<file path="src/rtl/pc_redirect_ctrl_if.sv">
// Redirect bus between the core's requesters/stall logic and the PC controller.
// The master drives stall and redirect requests; the slave (PC controller) returns the fetch PC.
interface pc_redirect_ctrl_if #(
    parameter int unsigned PC_WIDTH = 32
);
    logic                stall;
    logic                br_taken;
    logic [PC_WIDTH-1:0] br_target;
    logic                jal_valid;
    logic [PC_WIDTH-1:0] jal_target;
    logic                jalr_valid;
    logic [PC_WIDTH-1:0] jalr_target;
    logic                trap_valid;
    logic [PC_WIDTH-1:0] trap_vector;
    logic [PC_WIDTH-1:0] pc;
    logic [PC_WIDTH-1:0] pc_plus4;
    logic                fetch_valid;
    logic                redirect;
    logic                misalign_exc;

    modport master (
        output stall, br_taken, br_target, jal_valid, jal_target,
               jalr_valid, jalr_target, trap_valid, trap_vector,
        input  pc, pc_plus4, fetch_valid, redirect, misalign_exc
    );

    modport slave (
        input  stall, br_taken, br_target, jal_valid, jal_target,
               jalr_valid, jalr_target, trap_valid, trap_vector,
        output pc, pc_plus4, fetch_valid, redirect, misalign_exc
    );
endinterface

</file>
<file path="src/rtl/pc_redirect_ctrl.sv">
// Architectural PC register with prioritised redirect arbitration and stall buffering.
// Optional feature: define MISALIGN_TRAP_EN to trap on misaligned targets instead of truncating them.
module pc_redirect_ctrl #(
    parameter int unsigned         PC_WIDTH     = 32,
    parameter logic [PC_WIDTH-1:0] RESET_VECTOR = '0
) (
    input logic               clk,
    input logic               rst,
    pc_redirect_ctrl_if.slave bus
);
    typedef enum logic [1:0] {BOOT, RUN, STALL} state_t;
    typedef enum logic [1:0] {PRIO_BR, PRIO_JAL, PRIO_JALR, PRIO_TRAP} prio_t;

    localparam logic [PC_WIDTH-1:0] JALR_MASK = {{(PC_WIDTH-1){1'b1}}, 1'b0};
`ifndef MISALIGN_TRAP_EN
    localparam logic [PC_WIDTH-1:0] ALIGN_MASK = {{(PC_WIDTH-2){1'b1}}, 2'b00};
`endif

    state_t              state;
    logic [PC_WIDTH-1:0] pc_q;
    logic                fetch_valid_q;
    logic                redirect_q;
    logic                misalign_exc_q;
    logic                pending_valid;
    logic [PC_WIDTH-1:0] pending_target;
    prio_t               pending_prio;
    logic                pending_misaligned;

    logic                any_req;
    logic [PC_WIDTH-1:0] sel_raw;
    logic [PC_WIDTH-1:0] sel_target;
    prio_t               sel_prio;
    logic                sel_misaligned;
    logic                live_wins;
    logic                apply_valid;
    logic [PC_WIDTH-1:0] apply_target;
    logic                apply_misaligned;

    // Fixed-priority select: trap, then JALR, then JAL, then branch.
    always_comb begin
        any_req  = bus.trap_valid | bus.jalr_valid | bus.jal_valid | bus.br_taken;
        sel_raw  = bus.br_target;
        sel_prio = PRIO_BR;
        if (bus.trap_valid) begin
            sel_raw  = bus.trap_vector;
            sel_prio = PRIO_TRAP;
        end else if (bus.jalr_valid) begin
            sel_raw  = bus.jalr_target & JALR_MASK;
            sel_prio = PRIO_JALR;
        end else if (bus.jal_valid) begin
            sel_raw  = bus.jal_target;
            sel_prio = PRIO_JAL;
        end
`ifdef MISALIGN_TRAP_EN
        sel_target     = sel_raw;
        sel_misaligned = (sel_prio != PRIO_TRAP) && (sel_raw[1:0] != 2'b00);
`else
        sel_target     = (sel_prio == PRIO_TRAP) ? sel_raw : (sel_raw & ALIGN_MASK);
        sel_misaligned = 1'b0;
`endif
    end

    // A live request beats the buffered one on equal priority; release after a stall only replays the buffer.
    always_comb begin
        live_wins        = any_req && (!pending_valid || (sel_prio >= pending_prio));
        apply_valid      = pending_valid || ((state == RUN) && any_req);
        apply_target     = pending_target;
        apply_misaligned = pending_misaligned;
        if ((state == RUN) && live_wins) begin
            apply_target     = sel_target;
            apply_misaligned = sel_misaligned;
        end
    end

    always_ff @(posedge clk) begin
        if (rst) begin
            state              <= BOOT;
            pc_q               <= RESET_VECTOR;
            fetch_valid_q      <= 1'b0;
            redirect_q         <= 1'b0;
            misalign_exc_q     <= 1'b0;
            pending_valid      <= 1'b0;
            pending_target     <= '0;
            pending_prio       <= PRIO_BR;
            pending_misaligned <= 1'b0;
        end else begin
            redirect_q     <= 1'b0;
            misalign_exc_q <= 1'b0;
            case (state)
                BOOT: begin
                    state         <= RUN;
                    fetch_valid_q <= 1'b1;
                end
                RUN, STALL: begin
                    if (bus.stall) begin
                        state <= STALL;
                        if (live_wins) begin
                            pending_valid      <= 1'b1;
                            pending_target     <= sel_target;
                            pending_prio       <= sel_prio;
                            pending_misaligned <= sel_misaligned;
                        end
                    end else begin
                        state         <= RUN;
                        pending_valid <= 1'b0;
                        if (apply_valid) begin
                            redirect_q <= 1'b1;
                            if (apply_misaligned) begin
                                pc_q           <= bus.trap_vector;
                                misalign_exc_q <= 1'b1;
                            end else begin
                                pc_q <= apply_target;
                            end
                        end else begin
                            pc_q <= bus.pc_plus4;
                        end
                    end
                end
                default: state <= BOOT;
            endcase
        end
    end

    assign bus.pc           = pc_q;
    assign bus.pc_plus4     = pc_q + PC_WIDTH'(4);
    assign bus.fetch_valid  = fetch_valid_q;
    assign bus.redirect     = redirect_q;
    assign bus.misalign_exc = misalign_exc_q;
endmodule

</file>
<file path="src/flat_wrapper.sv">
// flat-port wrapper written by rule: the top's interface ports become plain ports
module pc_redirect_ctrl_flat 
#(
    parameter int unsigned         PC_WIDTH     = 32,
    parameter logic [PC_WIDTH-1:0] RESET_VECTOR = '0
)
  (clk, rst, bus_stall, bus_br_taken, bus_br_target, bus_jal_valid, bus_jal_target, bus_jalr_valid, bus_jalr_target, bus_trap_valid, bus_trap_vector, bus_pc, bus_pc_plus4, bus_fetch_valid, bus_redirect, bus_misalign_exc);
  pc_redirect_ctrl_if #(.PC_WIDTH(PC_WIDTH)) bus_i ();
  input logic clk;
  input logic rst;
  input wire logic [$bits(bus_i.stall)-1:0] bus_stall;
  input wire logic [$bits(bus_i.br_taken)-1:0] bus_br_taken;
  input wire logic [$bits(bus_i.br_target)-1:0] bus_br_target;
  input wire logic [$bits(bus_i.jal_valid)-1:0] bus_jal_valid;
  input wire logic [$bits(bus_i.jal_target)-1:0] bus_jal_target;
  input wire logic [$bits(bus_i.jalr_valid)-1:0] bus_jalr_valid;
  input wire logic [$bits(bus_i.jalr_target)-1:0] bus_jalr_target;
  input wire logic [$bits(bus_i.trap_valid)-1:0] bus_trap_valid;
  input wire logic [$bits(bus_i.trap_vector)-1:0] bus_trap_vector;
  output wire logic [$bits(bus_i.pc)-1:0] bus_pc;
  output wire logic [$bits(bus_i.pc_plus4)-1:0] bus_pc_plus4;
  output wire logic [$bits(bus_i.fetch_valid)-1:0] bus_fetch_valid;
  output wire logic [$bits(bus_i.redirect)-1:0] bus_redirect;
  output wire logic [$bits(bus_i.misalign_exc)-1:0] bus_misalign_exc;
  assign bus_i.stall = bus_stall;
  assign bus_i.br_taken = bus_br_taken;
  assign bus_i.br_target = bus_br_target;
  assign bus_i.jal_valid = bus_jal_valid;
  assign bus_i.jal_target = bus_jal_target;
  assign bus_i.jalr_valid = bus_jalr_valid;
  assign bus_i.jalr_target = bus_jalr_target;
  assign bus_i.trap_valid = bus_trap_valid;
  assign bus_i.trap_vector = bus_trap_vector;
  assign bus_pc = bus_i.pc;
  assign bus_pc_plus4 = bus_i.pc_plus4;
  assign bus_fetch_valid = bus_i.fetch_valid;
  assign bus_redirect = bus_i.redirect;
  assign bus_misalign_exc = bus_i.misalign_exc;
  pc_redirect_ctrl #(.PC_WIDTH(PC_WIDTH), .RESET_VECTOR(RESET_VECTOR)) u_core (.clk(clk), .rst(rst), .bus(bus_i));
endmodule
</file>
<file path="config.mk">
export PLATFORM = ihp-sg13g2
export DESIGN_NAME = pc_redirect_ctrl_flat
export DESIGN_NICKNAME = d
export VERILOG_FILES = /design/src/rtl/pc_redirect_ctrl_if.sv /design/src/rtl/pc_redirect_ctrl.sv /design/src/flat_wrapper.sv
export SDC_FILE = /design/constraint.sdc
export NUM_CORES = 1
export LEC_CHECK = 0
export BUFFER_PORTS_ARGS = -buffer_cell sg13g2_buf_4
export CAP_MARGIN = 5
export CORE_ASPECT_RATIO = 0.8
export CORE_MARGIN = 20
export CORE_UTILIZATION = 35
export DETAILED_ROUTE_END_ITERATION = 16
export PLACE_DENSITY = 0.66
export SYNTH_ARGS = -nofsm -noshare
export SYNTH_HDL_FRONTEND = slang
export SYNTH_SLANG_ARGS = --single-unit
</file>
<file path="constraint.sdc">
create_clock -name clk -period 1.8 [get_ports clk]
set_input_delay 0 -clock clk [delete_from_list [all_inputs] [get_ports clk]]
set_output_delay 0 -clock clk [all_outputs]
set_load 0.02 [all_outputs]
</file>
== After elaboration in Yosys (flattened, before gate mapping) ==
Cells that the tools add are included.

* Multiplexer cells: 14
* Bitwise gates (word level): 5
* Magnitude comparators: 1
* Reductions and logical operators: 12
* Add/sub/neg operators: 1
* Eq/ne operators: 4

{| class="wikitable"
|+ Operator list
! kind !! number
|-
| 32-bit two-way mux || 5
|-
| 32-bit by 3-bit adder with 32-bit output, second input constant || 1
|-
| 2-bit two-way mux || 4
|-
| 2-bit == test, second input constant || 2
|-
| 1-bit two-way mux || 4
|-
| 2-bit case mux with 2 select lines || 1
|-
| 2-bit AND reduction || 2
|-
| 1-bit logical AND || 3
|-
| 1-bit bitwise OR || 3
|-
| 3-bit AND reduction || 1
|-
| 3-bit OR reduction || 1
|-
| 2-bit by 1-bit == test with 1-bit output, second input constant || 1
|-
| 2-bit greater-or-equal comparator || 1
|-
| 2-bit zero test || 1
|-
| 1-bit logical OR || 2
|-
| 2-bit by 1-bit != test with 1-bit output, second input constant || 1
|-
| 1-bit inverter || 2
|-
| 2-bit OR reduction || 1
|-
| 1-bit zero test || 1
|}

* Input port bits: 135
* Logic and storage cells: 44
* Register bits: 71
* Output and inout port bits: 67

== Depth between registers and ports, before layout ==
Gate-level depths: netlist of the first run.

* Depth after elaboration: 9
* Mapped depth: 10
* Gate-level depth less buffers: 6

== Least setup slack after synthesis of the first run ==
OpenSTA, ideal clock, no wires.

* Path type: reg-to-reg
* Start point: register u_core.pc_q[3] (netlist: u_core.bus.pc[3])
* End point: register u_core.pc_q[31] (netlist: u_core.bus.pc[31])
* Stages on the path, launching flop included: 10
* Path buffers: 3
* Period minus slack after synthesis: 1.623 ns
* Setup slack: 0.177 ns
* Arrival: 1.504 ns
* Data required time: 1.681 ns
* Path through: dfrbpq_1 -> buf_8 -> nand4_1 -> buf_4 -> or4_1 -> buf_4 -> nor4_2 -> nand3_1 -> or4_1 -> nand3_1

* Cells in the longest elaborated chain, start to end: 2

{| class="wikitable"
|+ Ends and longest elaborated chain
! element !! RTL line !! text
|-
| from (decl) || pc_redirect_ctrl.sv:20 || <nowiki>logic [PC_WIDTH-1:0] pc_q;</nowiki>
|-
| from (signal assigned) || pc_redirect_ctrl.sv:109 || <nowiki>pc_q <= bus.trap_vector;</nowiki>
|-
| from (signal assigned) || pc_redirect_ctrl.sv:112 || <nowiki>pc_q <= apply_target;</nowiki>
|-
| from (signal assigned) || pc_redirect_ctrl.sv:115 || <nowiki>pc_q <= bus.pc_plus4;</nowiki>
|-
| 32-bit by 3-bit adder with 32-bit output || pc_redirect_ctrl.sv:125 || <nowiki>assign bus.pc_plus4 = pc_q + PC_WIDTH'(4);</nowiki>
|-
| 32-bit two-way mux || pc_redirect_ctrl.sv:106 || <nowiki>if (apply_valid) begin</nowiki>
|}

Every way passes these cells.
A chain may end at the register's enable or synchronous reset.

== Worst setup path after layout of the first run ==
* Start point: register u_core.pc_q[13] (netlist: u_core.bus.pc[13])
* End point: output bus_pc_plus4[25]

* Cells in the longest elaborated chain, start to end: 1

{| class="wikitable"
|+ Ends and longest elaborated chain
! element !! RTL line !! text
|-
| 32-bit by 3-bit adder with 32-bit output || pc_redirect_ctrl.sv:125 ||
|-
| to (decl) || flat_wrapper.sv:21 || <nowiki>output wire logic [$bits(bus_i.pc_plus4)-1:0] bus_pc_plus4;</nowiki>
|}

Every way passes these cells.

==> results.md, run 1 <==
- Outcome: complete, but fails checks
- Failing checks: max-fanout violations
- Cell area after layout: approximately 14000 um^2
- Std cell rows: 38
- Static leakage: 874 nW
- Largest net degree at the start of global routing: 17
- Synthesis-to-layout area growth: 46.9%
- Post-synthesis xor/xnor area fraction: 0.0452
- Worst Hold Class: input port to register
- Vias in the first global route: 6225
- Initial Util: 0.362
- CTS tree: done
- Arrival @ worst endpoint: 1.68 ns
- Min Hold Slack: 0.0196 ns
- H-tree depth: 4
- Post-synth top area cell: dfrbpq_1
- Root buf cell: buf_8
- Port Buffers: approximately 190
- CTS sink cnt: between 70 and 80
- Tmin final: 1.68 ns
- CORE AREA: about 27000 um^2
- Share of cells above drive strength 1: 0.214
- Die ar.: 42500 um^2
- Yosys warns: 1
- Synth top area share: 0.361
- Die W: 226 um
- Fmax: a little under 600 MHz
- Unrepaired setup endpoints after global routing: no
- Syn_area_per_cell: between 10 and 15 um^2
- # DRC: 0
- Mux contribution to synthesized area: 0.0527
- Die Ht: 188 um
- Total gr overflow: 0
- Top cells by area, synth: dfrbpq_1 36%, a21oi_1 8.1%, nor2_1 7.9%
- DR WL/cell: 26.8 um
- Worst skew pair latency: roughly 0.3 ns
- Compound-gate portion of the synthesized area: 0.174
- Ports: 202
- Final non-filler cell total: 1054
- Global placement routability congestion: 0.619
- Top FF cell, synth: dfrbpq_1
- Final setup vio count: 0
- Metal3 wire len: 16000 um
- Via count: between 5000 and 6000
- CP Class: register to primary output
- Most frequent cells in the layout: 194 x buf_4, 105 x nor2_1, 92 x buf_1
- Min-delay src: bus_jalr_target[28]
- Sequential share of the synthesized area: 0.361
- Maximum buffer depth of the clock tree: 2
- Metal2 wire length: ~12000 um
- Max_cap viols: 0
- Area after DPL: about 13000 um^2
- Worst-Margin Slew: around 0.42 ns
- Crit. End Element: primary output
- Simple-gate share of the synthesized area: 0.294
- Antenna fix cells: 0
- Nature of the critical path startpoint: register
- Crit Path Max Fanout: 5
- Final Cycle Share: 0.934
- First drt pass iteration count: 4
- Max IR drop VDD: between 7 and 8 mV
- # Taps: 0
- Largest family of logic cells by synthesized area: simple AND/OR/NAND/NOR gates
- First-pass GRT wire length: 42100 um
- Power per cell area: between 300 and 400 nW/um^2
- FF+latch count, synth: between 70 and 80
- CP Data Required Time: 1.80 ns
- Rel. slew slack: 0.834
- Final slew viol count: 0
- CP startpoint: u_core.bus.pc[13]
- # nets final: 1182
- Synth unique cells: 31
- Total track usage: 0.0878
- Worst reg2reg startpoint: u_core.bus.pc[13]
- Max-fanout violation count: 1
- Setup TNS Final: 0 ns
- Mapped cell area: just under 10000 um^2
- Most common library cell in the layout ignoring fill and taps: buf_4
- Drt total wl: 28200 um
- Final ANT Viol Nets: 0
- Cell total after placement: ~1000
- Clock Pin Slew Worst Setup and Hold Paths: 0.03 ns
- Number of antenna violations at the first check in global routing: 0
- Skew final: between 0.006 and 0.007 ns
- Tot Pwr: about 0.0052 W
- Routed wl Metal4: 623 um
- Vias/cell: 5.45
- DRC marker count from the first detailed-route iteration: 282
- DR top layer: Metal4
- Inserted Clock Buffers: 17
- Final Hold Vio Count: 0
- Post-DP HPWL: 23500 um
- Synthesized netlist cell count: roughly 720
-- registers in the layout, indices dropped and copies added (netlist names) --
signal / cells
u_core.pending_prio: 2
u_core.bus.redirect: 1
u_core.state: 2
u_core.pending_target: 32
u_core.bus.fetch_valid: 1
u_core.bus.pc: 32
u_core.pending_valid: 1
-- cell families after synthesis --
logic type,after synthesis
other,2
buffers and inverters,91
DFF,71
and+or+nand+nor,325
muxes,28
xor gates and xnor gates,30
AOI/OAI and AO/OA,174
-- timing repair --
action | CTS | global route
endpoints found under the hold margin | 16 | 0
gates cloned | 0 | 0
pin swaps | 1 | 6
gates resized for setup | 1 | 7
hold buffers | 14 | 0
setup buffers | 0 | 13
setup endpoints to repair | 2 | 17
-- cell usage after synthesis, types with 2 or more instances --
library cell    n
buf_2          10
buf_4           3
a21o_1          7
or4_1           5
nand3b_1        4
nor4_2          2
buf_1          54
o21ai_1        61
xnor2_1        21
a21oi_1        86
nand2_1        41
nand4_1         6
a22oi_1         9
and3_1         12
nor4_1         12
inv_1          22
mux2_1         28
nor2b_1         6
nor2_1        105
xor2_1          9
buf_8           2
dfrbpq_1       71
and2_1         28
nor3_1         50
nand3_1        18
nand2b_1       29
a221oi_1       11
or2_1           6
-- layer usage --
| layer | up-vias | GRT usage |
|---|---|---|
| Metal1 | 3111 | - |
| Metal4 | 0 | 0 |
| Metal5 | - | 0 |
| Metal2 | 2526 | 0.172 |
| Metal3 | 106 | 0.178 |
-- layout make-up --
cell class | instances | area [um^2]
Clock buffer | 17 | 749
Fill cell | 1576 | 12400
Sequential cell | 71 | 3480
Timing Repair Buffer | 306 | 3770
Multi-Input combinational cell | 557 | 5480
Clock inverter | 9 | 49.0
Inverter | 22 | 120
Tie cell | 72 | 523
-- through the flow --
stage | setup slack, ns | util
finish | 0.119 | 0.532
global route | 0.00578 | 0.532
CTS | 0.00361 | 0.528
detailed placement | 0.142 | 0.489
global placement | 0.198 | 0.489
floorplan | 0.177 | -
-- path summary, 6_finish.rpt --
path / slack [ns] / end / cells past startpoint
worst max-delay path: 0.12 / bus_pc_plus4[25] / 9
worst min-delay path: 0.02 / u_core.pending_target[28] / 5
worst max register to register: 0.14 / u_core.bus.pc[16] / 10
worst min register to register: 0.31 / u_core.bus.fetch_valid / 2
-- worst max-delay path, stage by stage, from the launching register on --
cell and delay [ns]:
dfrbpq_1 0.23, nand4_1 0.19, buf_1 0.12, nor4_2 0.11, buf_2 0.13, buf_1 0.11, nand4_1 0.14, buf_1 0.12
xnor2_1 0.09, buf_4 0.13
-- power breakdown --
group          switching [W]  internal, W  total, W
logic               0.000459     0.000435  0.000895
registers          0.0000524      0.00228   0.00233
clock network       0.000585      0.00134   0.00193
total                0.00110      0.00406   0.00516
Note: power is estimated with default switching activity, not from simulation.
==> inputs of run 2 (changes only) <==
--- a/config.mk
+++ b/config.mk
@@ -11,7 +11,7 @@
 export CORE_MARGIN = 20
 export CORE_UTILIZATION = 35
 export DETAILED_ROUTE_END_ITERATION = 16
-export PLACE_DENSITY = 0.66
+export PLACE_DENSITY = 0.68
 export SYNTH_ARGS = -nofsm -noshare
 export SYNTH_HDL_FRONTEND = slang
 export SYNTH_SLANG_ARGS = --single-unit
==> constraint.sdc (replaced) <==
create_clock -name clk -period 1.5 [get_ports clk]
set_input_delay 0 -clock clk [delete_from_list [all_inputs] [get_ports clk]]
set_output_delay 0 -clock clk [all_outputs]
set_load 0.02 [all_outputs]
==> results.md, run 2 (same netlist as run 1, synthesis figures left out) <==
- R2R depth: 11 (was 10)
- CP top delay family: simple AND/OR/NAND/NOR gates (was buffers and inverters)
- Post-DP HPWL: 24300 um (was 23500 um)
- DR WL/cell: 27.1 um (was 26.8 um)
- First drt pass iteration count: 4 (unchanged)
- Vias in the first global route: 6485 (was 6225)
- Inserted Clock Buffers: 17 (unchanged)
- H-tree depth: 4 (unchanged)
- Static leakage: 840 nW (was 874 nW)
- Worst path slowest cell: nor4_2 (was dfrbpq_1)
- CORE AREA: 26600 um^2 (unchanged)
- Most common library cell in the layout ignoring fill and taps: buf_4 (unchanged)
- Slowest stage delay, CP: 0.20 ns (was 0.23 ns)
- Final setup vio count: 18 (was 0)
- Worst Hold Class: input port to register (unchanged)
- Unrepaired setup endpoints after global routing: yes (was no)
- Most Used Layer, Global Route: Metal2 (was Metal3)
- # DRC: 0 (unchanged)
- Root buf cell: buf_8 (unchanged)
- Total track usage: 0.0922 (was 0.0878)
- Max-fanout violation count: 1 (unchanged)
- Drt total wl: 30400 um (was 28200 um)
- Routed wl Metal4: 1140 um (was 623 um)
- Place WS: -0.0198 ns (was 0.142 ns)
- Largest net degree at the start of global routing: 17 (unchanged)
- # Taps: 0 (unchanged)
- Min Hold Slack: 0.0131 ns (was 0.0196 ns)
- Hold depth: 4 (was 5)
- Psw: 0.00136 W (was 0.00110 W)
- Outcome: complete, but fails checks (unchanged)
- Crit-path most repeated cell: buf_1 (unchanged)
- CP Class: register to primary output (unchanged)
- Std cell rows: 38 (unchanged)
- Fillcell total: 1521 (was 1576)
- Vias/cell: 5.50 (was 5.45)
- Multi-input logic area: 5580 um^2 (was 5480 um^2)
- Final ANT Viol Nets: 0 (unchanged)
- Power per cell area: 422 nW/um^2 (was 364 nW/um^2)
- Rel. slew slack: 0.836 (was 0.834)
- Bufs and invs on worst path: 4 (was 5)
- Combinational cell fraction of total power: 0.179 (was 0.174)
- Worst skew pair latency: 0.30 ns (about the same)
- Via count: 6171 (was 5743)
- Arrival @ worst endpoint: 1.65 ns (was 1.68 ns)
- Metal2 wire length: 12700 um (was 11600 um)
- First-pass GRT wire length: 44700 um (was 42100 um)
- Worst-Margin Slew: 0.411 ns (was 0.417 ns)
- DRC marker count from the first detailed-route iteration: 286 (was 282)
- Crit. End Element: primary output (unchanged)
- Final Hold Vio Count: 0 (unchanged)
- Final Cycle Share: 1.10
- Failing checks: max-fanout violations, negative setup slack (was max-fanout violations)
- Metal2 Use GR: 0.185 (was 0.172)
- Max_cap viols: 0 (unchanged)
- Final slew viol count: 0 (unchanged)
- CTS tree: done (unchanged)
- Max IR drop VDD: 8.78 mV (was 7.93 mV)
- WP depth: 9 (unchanged)
- Flop pwr share: 0.443 (was 0.452)
- Antenna fix cells: 0 (unchanged)
- CP Data Required Time: 1.50 ns (was 1.80 ns)
- Share of cells above drive strength 1: 0.250 (was 0.214)
- Port Buffers: 194 (unchanged)
- # nets final: 1243 (was 1182)
- Number of antenna violations at the first check in global routing: 0 (unchanged)
- Internal Power: 0.00493 W (was 0.00406 W)
- Metal3 global-route usage: 0.182 (was 0.178)
- CTS sink cnt: 71 (unchanged)
- Register Area: 3490 um^2 (was 3480 um^2)
- Ports: 202 (unchanged)
- Initial Util: 0.362 (unchanged)
- Clock Pin Slew Worst Setup and Hold Paths: 0.03 ns (about the same)
- Die W: 226 um (unchanged)
- Nature of the critical path startpoint: register (unchanged)
- Sw Ratio: 0.216 (was 0.213)
- Global placement routability congestion: 0.623 (was 0.619)
- Clock power frac: 0.378 (was 0.374)
- Fmax: 606 MHz
- Tmin final: 1.65 ns
- Die Ht: 188 um (unchanged)
- Skew final: 0.00477 ns (was 0.00642 ns)
- Total gr overflow: 0 (unchanged)
- Crit-path cells: nand4_1 -> buf_2 -> buf_1 -> nor4_2 -> buf_1 -> nand2_2 -> nor3_2 -> xnor2_1 -> buf_4 (was nand4_1 -> buf_1 -> nor4_2 -> buf_2 -> buf_1 -> nand4_1 -> buf_1 -> xnor2_1 -> buf_4)
- Die ar.: 42500 um^2 (unchanged)
- Setup ws final: -0.151 ns (was 0.119 ns)
- GR Util Metal4: 0.00144 (was 0)
- Most frequent cells in the layout: 196 x buf_4, 127 x buf_1, 103 x nor2_1 (was 194 x buf_4, 105 x nor2_1, 92 x buf_1)
- Crit Path Max Fanout: 5 (unchanged)
- Synthesis-to-layout area growth: 54.8% (was 46.9%)
- Maximum buffer depth of the clock tree: 2 (unchanged)
- Tot Pwr: 0.00630 W (was 0.00516 W)
- Metal3 wire len: 16500 um (was 16000 um)
[run 2: metrics by stage]
| stage | instance area [um^2] | setup TNS, ns | util | cells |
|---|---|---|---|---|
| after floorplan | 10200 | 0 | - | 791 |
| after global placement | 13300 | 0 | 0.499 | 1034 |
| after detailed placement | 13300 | -0.0198 | 0.499 | 1034 |
| after CTS | 14500 | -1.18 | 0.546 | 1098 |
| after global routing | 14900 | -4.53 | 0.561 | 1121 |
| final | 14900 | -1.66 | 0.561 | 1121 |
[run 2: layer usage]
layer,share of wire,vias to the layer above
Metal5,0.00016,-
Metal4,0.037,2
Metal3,0.54,180
Metal2,0.42,2737
Metal1,-,3252
[run 2: worst paths after layout]
| path | to | start | slack, ns |
|---|---|---|---|
| setup / recovery | bus_pc_plus4[24] | u_core.bus.pc[2] | -0.15 |
| hold / removal | u_core.pending_prio[0] | bus_jalr_valid | 0.01 |
| setup reg to reg | u_core.bus.pc[16] | u_core.bus.pc[2] | -0.12 |
| hold reg to reg | u_core.pending_target[0] | u_core.pending_target[0] | 0.30 |
[run 2: timing repair]
action | 4_1_cts | 5_1_grt
setup endpoints to repair | 19 | 46
hold buffers | 11 | 0
setup buffers | 22 | 34
pin swaps | 11 | 28
cloned | 0 | 0
resized for setup | 13 | 45
hold endpoints to repair | 13 | 0
[run 2: area by class of cell]
type                       count  share of cell area
clock inverter                 9             0.00328
inverter                      22             0.00802
sequential                    71               0.234
tie                           72              0.0350
clock buffer                  23              0.0531
timing repair buffer         367               0.293
multi-input combinational    557               0.374
[run 2: worst min-delay path, stage by stage]
cell	delay (ns)
buf_4	0.09
nor2_1	0.04
nor3_1	0.09
nor3_1	0.05
[run 2: power by group through the flow]
stage | sequential (W) | combinational [W] | clock [W]
3_5_place_dp | 0.00281 | 0.00109 | 0
2_1_floorplan | 0.00283 | 0.000558 | 0
5_1_grt | 0.00280 | 0.00124 | 0.00248
4_1_cts | 0.00279 | 0.00111 | 0.00239
6_report | 0.00279 | 0.00113 | 0.00238
3_3_place_gp | 0.00281 | 0.00107 | 0
